--- src/rtl/id_ex_stage_pkg.sv ---
// Shared constants for the ID/EX pipeline register: default widths, control-word
// bit positions and the ALU control class encodings.
package id_ex_stage_pkg;

    localparam int NB_DATA_DEF = 32;
    localparam int NB_REG_DEF  = 5;
    localparam int CTRL_W      = 7;
    localparam int MEM_CTRL_W  = 4;
    localparam int BUBBLE_W    = 16;

    // i_ctrl = {RegDst, ALUSrc, ShiftSrc, MemRead, MemWrite, MemtoReg, RegWrite}
    localparam int CTRL_REGDST   = 6;
    localparam int CTRL_ALUSRC   = 5;
    localparam int CTRL_SHIFTSRC = 4;
    localparam int CTRL_MEMREAD  = 3;
    localparam int CTRL_MEMWRITE = 2;
    localparam int CTRL_MEMTOREG = 1;
    localparam int CTRL_REGWRITE = 0;

    typedef enum logic [3:0] {
        ALUOP_RTYPE = 4'b0000,
        ALUOP_LDST  = 4'b0001,
        ALUOP_ADDI  = 4'b0010,
        ALUOP_ANDI  = 4'b0011,
        ALUOP_ORI   = 4'b0100,
        ALUOP_XORI  = 4'b0101,
        ALUOP_SLTI  = 4'b0110
    } alu_op_e;

endpackage

--- src/rtl/id_ex_stage_hazard_detect.sv ---
// Load-use hazard detection between the load sitting in EX and the instruction in ID.
// A squashed ID instruction never stalls, since it is about to become a bubble anyway.
module hazard_detect
    import id_ex_stage_pkg::*;
#(
    parameter int NB_REG = NB_REG_DEF
) (
    input  logic              i_ex_mem_read,
    input  logic              i_ex_valid,
    input  logic [NB_REG-1:0] i_ex_rt,
    input  logic [NB_REG-1:0] i_id_rs,
    input  logic [NB_REG-1:0] i_id_rt,
    input  logic              i_use_rs,
    input  logic              i_use_rt,
    input  logic              i_flush,
    output logic              o_stall
);

    logic rs_match;
    logic rt_match;

    always_comb begin
        rs_match = i_use_rs && (i_ex_rt == i_id_rs);
        rt_match = i_use_rt && (i_ex_rt == i_id_rt);
        o_stall  = i_ex_mem_read && i_ex_valid && (i_ex_rt != '0)
                   && (rs_match || rt_match) && !i_flush;
    end

endmodule

--- src/rtl/id_ex_stage.sv ---
// ID/EX pipeline register with bubble insertion on squash or load-use stall,
// operand muxing toward the ALU, and a saturating bubble counter for the debug unit.
module id_ex_stage
    import id_ex_stage_pkg::*;
#(
    parameter int NB_DATA = NB_DATA_DEF,
    parameter int NB_REG  = NB_REG_DEF
) (
    input  logic                  i_clk,
    input  logic                  i_reset_n,
    input  logic                  i_enable,
    input  logic                  i_flush,
    input  logic [NB_DATA-1:0]    i_rs_data,
    input  logic [NB_DATA-1:0]    i_rt_data,
    input  logic [NB_DATA-1:0]    i_imm,
    input  logic [NB_REG-1:0]     i_shamt,
    input  logic [NB_REG-1:0]     i_rs,
    input  logic [NB_REG-1:0]     i_rt,
    input  logic [NB_REG-1:0]     i_rd,
    input  logic                  i_use_rs,
    input  logic                  i_use_rt,
    input  logic [3:0]            i_ALUop,
    input  logic [5:0]            i_func,
    input  logic [CTRL_W-1:0]     i_ctrl,
    output logic [NB_DATA-1:0]    o_A,
    output logic [NB_DATA-1:0]    o_B,
    output logic [NB_DATA-1:0]    o_rt_data,
    output logic [NB_REG-1:0]     o_dst,
    output logic [3:0]            o_ALUop,
    output logic [5:0]            o_func,
    output logic [MEM_CTRL_W-1:0] o_mem_ctrl,
    output logic                  o_valid,
    output logic                  o_stall,
    output logic [BUBBLE_W-1:0]   o_bubble_cnt
);

    logic [NB_DATA-1:0]    rs_data_q, rs_data_d;
    logic [NB_DATA-1:0]    rt_data_q, rt_data_d;
    logic [NB_DATA-1:0]    imm_q, imm_d;
    logic [NB_REG-1:0]     shamt_q, shamt_d;
    logic [NB_REG-1:0]     rt_q, rt_d;
    logic [NB_REG-1:0]     rd_q, rd_d;
    alu_op_e               alu_op_q, alu_op_d;
    logic [5:0]            func_q, func_d;
    logic                  reg_dst_q, reg_dst_d;
    logic                  alu_src_q, alu_src_d;
    logic                  shift_src_q, shift_src_d;
    logic [MEM_CTRL_W-1:0] mem_ctrl_q, mem_ctrl_d;
    logic                  valid_q, valid_d;
    logic [BUBBLE_W-1:0]   bubble_cnt_q, bubble_cnt_d;
    logic                  stall;

    hazard_detect #(
        .NB_REG (NB_REG)
    ) u_hazard_detect (
        .i_ex_mem_read (mem_ctrl_q[CTRL_MEMREAD]),
        .i_ex_valid    (valid_q),
        .i_ex_rt       (rt_q),
        .i_id_rs       (i_rs),
        .i_id_rt       (i_rt),
        .i_use_rs      (i_use_rs),
        .i_use_rt      (i_use_rt),
        .i_flush       (i_flush),
        .o_stall       (stall)
    );

    always_comb begin
        rs_data_d    = rs_data_q;
        rt_data_d    = rt_data_q;
        imm_d        = imm_q;
        shamt_d      = shamt_q;
        rt_d         = rt_q;
        rd_d         = rd_q;
        alu_op_d     = alu_op_q;
        func_d       = func_q;
        reg_dst_d    = reg_dst_q;
        alu_src_d    = alu_src_q;
        shift_src_d  = shift_src_q;
        mem_ctrl_d   = mem_ctrl_q;
        valid_d      = valid_q;
        bubble_cnt_d = bubble_cnt_q;

        if (i_enable) begin
            if (i_flush || stall) begin
                rs_data_d   = '0;
                rt_data_d   = '0;
                imm_d       = '0;
                shamt_d     = '0;
                rt_d        = '0;
                rd_d        = '0;
                alu_op_d    = ALUOP_RTYPE;
                func_d      = '0;
                reg_dst_d   = 1'b0;
                alu_src_d   = 1'b0;
                shift_src_d = 1'b0;
                mem_ctrl_d  = '0;
                valid_d     = 1'b0;
                if (bubble_cnt_q != '1) begin
                    bubble_cnt_d = bubble_cnt_q + 1'b1;
                end
            end else begin
                rs_data_d   = i_rs_data;
                rt_data_d   = i_rt_data;
                imm_d       = i_imm;
                shamt_d     = i_shamt;
                rt_d        = i_rt;
                rd_d        = i_rd;
                alu_op_d    = alu_op_e'(i_ALUop);
                func_d      = i_func;
                reg_dst_d   = i_ctrl[CTRL_REGDST];
                alu_src_d   = i_ctrl[CTRL_ALUSRC];
                shift_src_d = i_ctrl[CTRL_SHIFTSRC];
                mem_ctrl_d  = i_ctrl[CTRL_MEMREAD:CTRL_REGWRITE];
                valid_d     = 1'b1;
            end
        end
    end

    always_ff @(posedge i_clk or negedge i_reset_n) begin
        if (!i_reset_n) begin
            rs_data_q    <= '0;
            rt_data_q    <= '0;
            imm_q        <= '0;
            shamt_q      <= '0;
            rt_q         <= '0;
            rd_q         <= '0;
            alu_op_q     <= ALUOP_RTYPE;
            func_q       <= '0;
            reg_dst_q    <= 1'b0;
            alu_src_q    <= 1'b0;
            shift_src_q  <= 1'b0;
            mem_ctrl_q   <= '0;
            valid_q      <= 1'b0;
            bubble_cnt_q <= '0;
        end else begin
            rs_data_q    <= rs_data_d;
            rt_data_q    <= rt_data_d;
            imm_q        <= imm_d;
            shamt_q      <= shamt_d;
            rt_q         <= rt_d;
            rd_q         <= rd_d;
            alu_op_q     <= alu_op_d;
            func_q       <= func_d;
            reg_dst_q    <= reg_dst_d;
            alu_src_q    <= alu_src_d;
            shift_src_q  <= shift_src_d;
            mem_ctrl_q   <= mem_ctrl_d;
            valid_q      <= valid_d;
            bubble_cnt_q <= bubble_cnt_d;
        end
    end

    // Operand muxes look only at registered state, so EX timing never sees ID paths.
    always_comb begin
        o_A = shift_src_q ? {{(NB_DATA-NB_REG){1'b0}}, shamt_q} : rs_data_q;
        o_B = alu_src_q ? imm_q : rt_data_q;
        o_dst = reg_dst_q ? rd_q : rt_q;
    end

    assign o_rt_data    = rt_data_q;
    assign o_ALUop      = alu_op_q;
    assign o_func       = func_q;
    assign o_mem_ctrl   = mem_ctrl_q;
    assign o_valid      = valid_q;
    assign o_stall      = stall;
    assign o_bubble_cnt = bubble_cnt_q;

endmodule

--- config.mk ---
export PLATFORM = asap7
export DESIGN_NAME = id_ex_stage
export DESIGN_NICKNAME = d
export VERILOG_FILES = /design/src/rtl/id_ex_stage_pkg.sv /design/src/rtl/id_ex_stage_hazard_detect.sv /design/src/rtl/id_ex_stage.sv
export SDC_FILE = /design/constraint.sdc
export NUM_CORES = 1
export LEC_CHECK = 0
export BUFFER_PORTS_ARGS = -buffer_cell BUFx2_ASAP7_75t_R
export CAP_MARGIN = 15
export CORE_MARGIN = 1
export CORE_UTILIZATION = 47
export CORNER = WC
export CTS_CLUSTER_SIZE = 10
export DETAILED_ROUTE_END_ITERATION = 8
export PLACE_DENSITY = 0.79
export REMOVE_ABC_BUFFERS = 1
export SKIP_CTS_REPAIR_TIMING = 1
export SYNTH_ARGS = -nofsm -noshare
export SYNTH_HDL_FRONTEND = slang
export SYNTH_SLANG_ARGS = --single-unit
--- constraint.sdc ---
# times in ps, capacitances in fF
create_clock -name i_clk -period 477 [get_ports i_clk]
set_input_delay 47.7 -clock i_clk [delete_from_list [all_inputs] [get_ports i_clk]]
set_output_delay 47.7 -clock i_clk [all_outputs]
set_load 10 [all_outputs]
## Word level (Yosys, flattened, before mapping)

Cells that the tools add are included.
W data, S select, Z words.

- Flip-flop bits (word level): 145
- Output and inout bits: 133
- Logic and storage cells: 45

- $add $sub $neg: 1
- Eq/ne operators: 3
- Muxes and demuxes: 16
- Reduce and logical (&&, ||, !) cells: 11

Operators with widths:

| kind | count |
|---|---|
| $mux W32 | 5 |
| $mux W5 | 4 |
| $add A16 B1 Y16 const B | 1 |
| $ne A16 B16 Y1 const B | 1 |
| $eq A5 B5 Y1 | 2 |
| $mux W4 | 2 |
| $logic_and A1 B1 Y1 | 6 |
| $mux W6 | 1 |
| $reduce_bool A5 Y1 | 1 |
| $mux W1 | 4 |
| $reduce_and A3 Y1 | 1 |
| $logic_or A1 B1 Y1 | 2 |
| $logic_not A1 Y1 | 1 |

## Logic depth before layout (Yosys ltp)

- Word-level depth: 7
- Depth in mapped cells: 8

## Hierarchy

From an unflattened synthesis, not the netlist that was laid out.

- Cell total of the unflattened synthesis: 635
- Area, all modules: 99.173 sq um

Modules (own cells, without submodules):

| module | instances | cells each | area an instance (sq um) | sequential area each (sq um) |
|---|---|---|---|---|
| id_ex_stage | 1 | 617 | 96.797 | 54.967 |
| hazard_detect | 1 | 18 | 2.377 | 0.000 |

## Least setup slack after synthesis

No wires, ideal clock.

- Path type: reg2reg
- From: register rt_q[3]
- To: register bubble_cnt_q[10], in the netlist o_bubble_cnt[10]
- Library setup time: 42.0 ps
- Arrival time: 423.4 ps
- Required time: 435.0 ps
- Setup slack: 11.7 ps
- Cell stages (with the launch flop): 8
- Path buffers: 1
- Period minus slack after synthesis: 465.3 ps
- Path through: DFFASRHQNx1 XOR2x1 AND4x1 AOI221x1 OR3x2 BUFx6f OR4x1 XNOR2x1

- Longest elaborated chain between the ends: 7

RTL lines:

| element | RTL line | RTL |
|---|---|---|
| start: declaration | id_ex_stage.sv:41 | `logic [NB_REG-1:0] rt_q, rt_d;` |
| start signal: assignment | id_ex_stage.sv:140 | `rt_q <= rt_d;` |
| $eq A5 B5 Y1, on equally long branches | id_ex_stage_hazard_detect.sv:23, id_ex_stage_hazard_detect.sv:24 |  |
| $logic_and A1 B1 Y1, on equally long branches | id_ex_stage_hazard_detect.sv:23, id_ex_stage_hazard_detect.sv:24 |  |
| $logic_or A1 B1 Y1 | id_ex_stage_hazard_detect.sv:26 | `&& (rs_match \|\| rt_match) && !i_flush;` |
| $logic_and A1 B1 Y1 (*) (2 in a row) | id_ex_stage_hazard_detect.sv:26 |  |
| $logic_or A1 B1 Y1 (*) | id_ex_stage.sv:84 | `if (i_flush \|\| stall) begin` |
| $reduce_and A3 Y1 (no source line) (*) | - |  |
| end signal: assignment | id_ex_stage.sv:149 | `bubble_cnt_q <= bubble_cnt_d;` |
| end: declaration | id_ex_stage.sv:50 | `logic [BUBBLE_W-1:0] bubble_cnt_q, bubble_cnt_d;` |

Every way passes the cells marked *; elsewhere a longest branch is shown, timed or not.
A chain may end at the register's enable or synchronous reset.

## Worst setup path after layout

- From: register rt_q[1]
- To: output port o_stall

- Longest elaborated chain between the ends: 5

RTL lines:

| element | RTL line | RTL |
|---|---|---|
| $eq A5 B5 Y1, on equally long branches | id_ex_stage_hazard_detect.sv:23, id_ex_stage_hazard_detect.sv:24 |  |
| $logic_and A1 B1 Y1, on equally long branches | id_ex_stage_hazard_detect.sv:23, id_ex_stage_hazard_detect.sv:24 |  |
| $logic_or A1 B1 Y1 | id_ex_stage_hazard_detect.sv:26 |  |
| $logic_and A1 B1 Y1 (*) (2 in a row) | id_ex_stage_hazard_detect.sv:26 |  |
| end: declaration | id_ex_stage.sv:33 | `output logic o_stall,` |

Marks and branches as above.

==> metrics <==
Rel. slew slack=0.405; mean number of vias per cell=6.27; Worst Setup Start Kind=flop; die span in x=16.7 um; Setup-failing EPs final=9; # fillers=896; status=complete, but fails checks; # H-tree levels=4; worst r2r src=rt_q[3]; failing checks=negative hold slack, negative setup slack; initial core utilization=0.476; max frequency=1990 MHz; first-pass GRT wire length=3620 um; syn avg cell area=0.159 um2; remaining antenna violation count=0; Total GRT Usage=0.101; Site Rows=54; largest net degree at the start of global routing=82; worst hold start=i_rt_data[22]; CTS tree=built; Inst Count DP=1151; Avg WL per Cell=~1.9 um; area grow syn2layout=54.3%; setup TNS=-92.0 ps; Seq cells post-synth=145; Hold WS=-43.4 ps; Routed Wire Length=roughly 2700 um; Longest Clk Path Bufs=2; Final GP Congestion=0.568; static leakage=1630 nW; Least-Margin Pin Slew=190 ps; Clock transition at path regs=between 20 and 25 ps; most common cell after layout, fill and taps aside=BUFx2; vias in the first global route=7203; Setup WS post-layout=-24.6 ps; worst min-delay path class=primary input to flop; Crit path required time=429 ps; antenna fix cells=0; violation count after the first detailed-routing iteration=148; Post-Syn Instances=~640; fin nets=1453; Post-Layout Cell Count=1435; Crit Path Class=flop to primary output; share of layout cells above drive strength 1=0.589; chip height=16.7 um; Critical Path End Type=primary output; RSZ-0062 raised after global routing=true; final hold violations=12; I/O Buffers=271; Mapped Area=102 um2; clock sink total=about 150; Max-Cap Viols=0; Vias=around 9k; die area=approximately 280 um2; post-layout min period=around 500 ps; Num CTS Buffers=17; I/O pin cnt=272; worst-path fanout max=4; Power, Total=around 0.82 mW; CTS root buffer=BUFx4; skew final=9.80 ps; most frequent cells in the layout=501 x BUFx2, 146 x INVx1, 145 x DFFASRHQNx1, 145 x TIEHIx1, 107 x AO22x2; post-DP HPWL=1780 um; Synth cell types=33; Critical path origin=rt_q[1]; PwrDens=5260 nW/um2; sequential element share of the synthesized area=0.541; GRT Residual Overflow=0; fin crit share=1.05; yosys warns=1; crit path DAT=about 450 ps; TritonRoute pass-1 iters=4; Residual DRC=0; Final Max Slew Viols=0; Peak VDD IR=3.60 mV; clock latency on the worst-skew pair=~120 ps; worst slack, placed=between 0.8 and 0.9 ps; core area=~210 um2
[final cells by class]
cell class,count,area [um2],area share
clock buffer,17,3.37,0.0215
sequential,145,55.0,0.351
tap,108,3.15,0.0201
tie,145,6.34,0.0405
clock inverter,15,2.54,0.0162
timing repair buffer,552,42.8,0.273
multi-input combinational,306,37.1,0.237
inverter,147,6.47,0.0413
[metrics by stage]
stage           util  area, um2
2_1_floorplan      -        104
3_3_place_gp   0.612        130
3_5_place_dp   0.612        130
4_1_cts        0.639        136
5_1_grt        0.734        157
6_report       0.734        157
[path summary, 6_finish.rpt]
| check | to | slack [ps] | depth (start not counted) |
|---|---|---|---|
| max in group asynchronous | rd_q[2] | 358 | 5 |
| worst min register to register | o_bubble_cnt[15] | 88 | 1 |
| min in group asynchronous | o_mem_ctrl[1] | 23 | 5 |
| worst max-delay path | o_stall | -25 | 5 |
| worst max register to register | o_bubble_cnt[3] | -17 | 7 |
| worst min-delay path | o_rt_data[22] | -43 | 2 |
[routing by layer]
| metal | wire (um) | GRT usage | part of all wire |
|---|---|---|---|
| M7 | 0 | 0 | 0 |
| M6 | 0 | 0 | 0 |
| M5 | 183 | 0.0558 | 0.067 |
| M4 | 344 | 0.0497 | 0.13 |
| M3 | 1370 | 0.189 | 0.50 |
| M2 | 824 | 0.209 | 0.30 |
[cell usage after synthesis (all sizes together)]
master,number,area (um2)
OAI21,3,0.350
OAI22,1,0.146
TIEHI,1,0.0437
XOR2,9,1.56
AO21,1,0.0875
XNOR2,11,1.88
AND4,2,0.204
NAND2,43,3.76
OA21,45,4.59
AO32,1,0.117
AO22,128,18.3
OR2,1,0.0875
AOI221,1,0.204
AND2,33,2.95
OR4,8,0.846
AND5,1,0.117
AOI21,1,0.117
INV,147,6.43
DFFASRHQN,145,55.0
BUF,42,3.38
OR5,3,0.379
OR3,10,0.889
NOR2,2,0.175
[worst max-delay path, cell delays in order (launching register included)]
cell and delay [ps]:
DFFASRHQNx1 119, XOR2x1 53, AND4x1 35, AO32x1 52
AND2x2 37, BUFx6f 34
[flip-flops by register name (all words and copies together) (netlist names), 4 cells and up]
| register | cells |
|---|---|
| shamt_q | 5 |
| o_rt_data | 32 |
| rt_q | 5 |
| rd_q | 5 |
| o_mem_ctrl | 4 |
| imm_q | 32 |
| o_bubble_cnt | 16 |
| o_ALUop | 4 |
| rs_data_q | 32 |
| o_func | 6 |
[logic make-up after synthesis]
logic type / count (synthesis) / synth area share
xor gates and xnor gates: 20 / 0.0339
other: 1 / 0.000431
AOI/OAI and AO/OA: 181 / 0.235
and+or+nand+nor: 103 / 0.0926
buffers and inverters: 189 / 0.0966
DFF: 145 / 0.541
[power breakdown]
group          switching, mW  total [mW]  internal (mW)
combinational          0.194       0.311          0.117
sequential            0.0136       0.246          0.232
clock                  0.133       0.267          0.134
total                  0.340       0.824          0.482
Note: power is estimated with default switching activity, not from simulation.
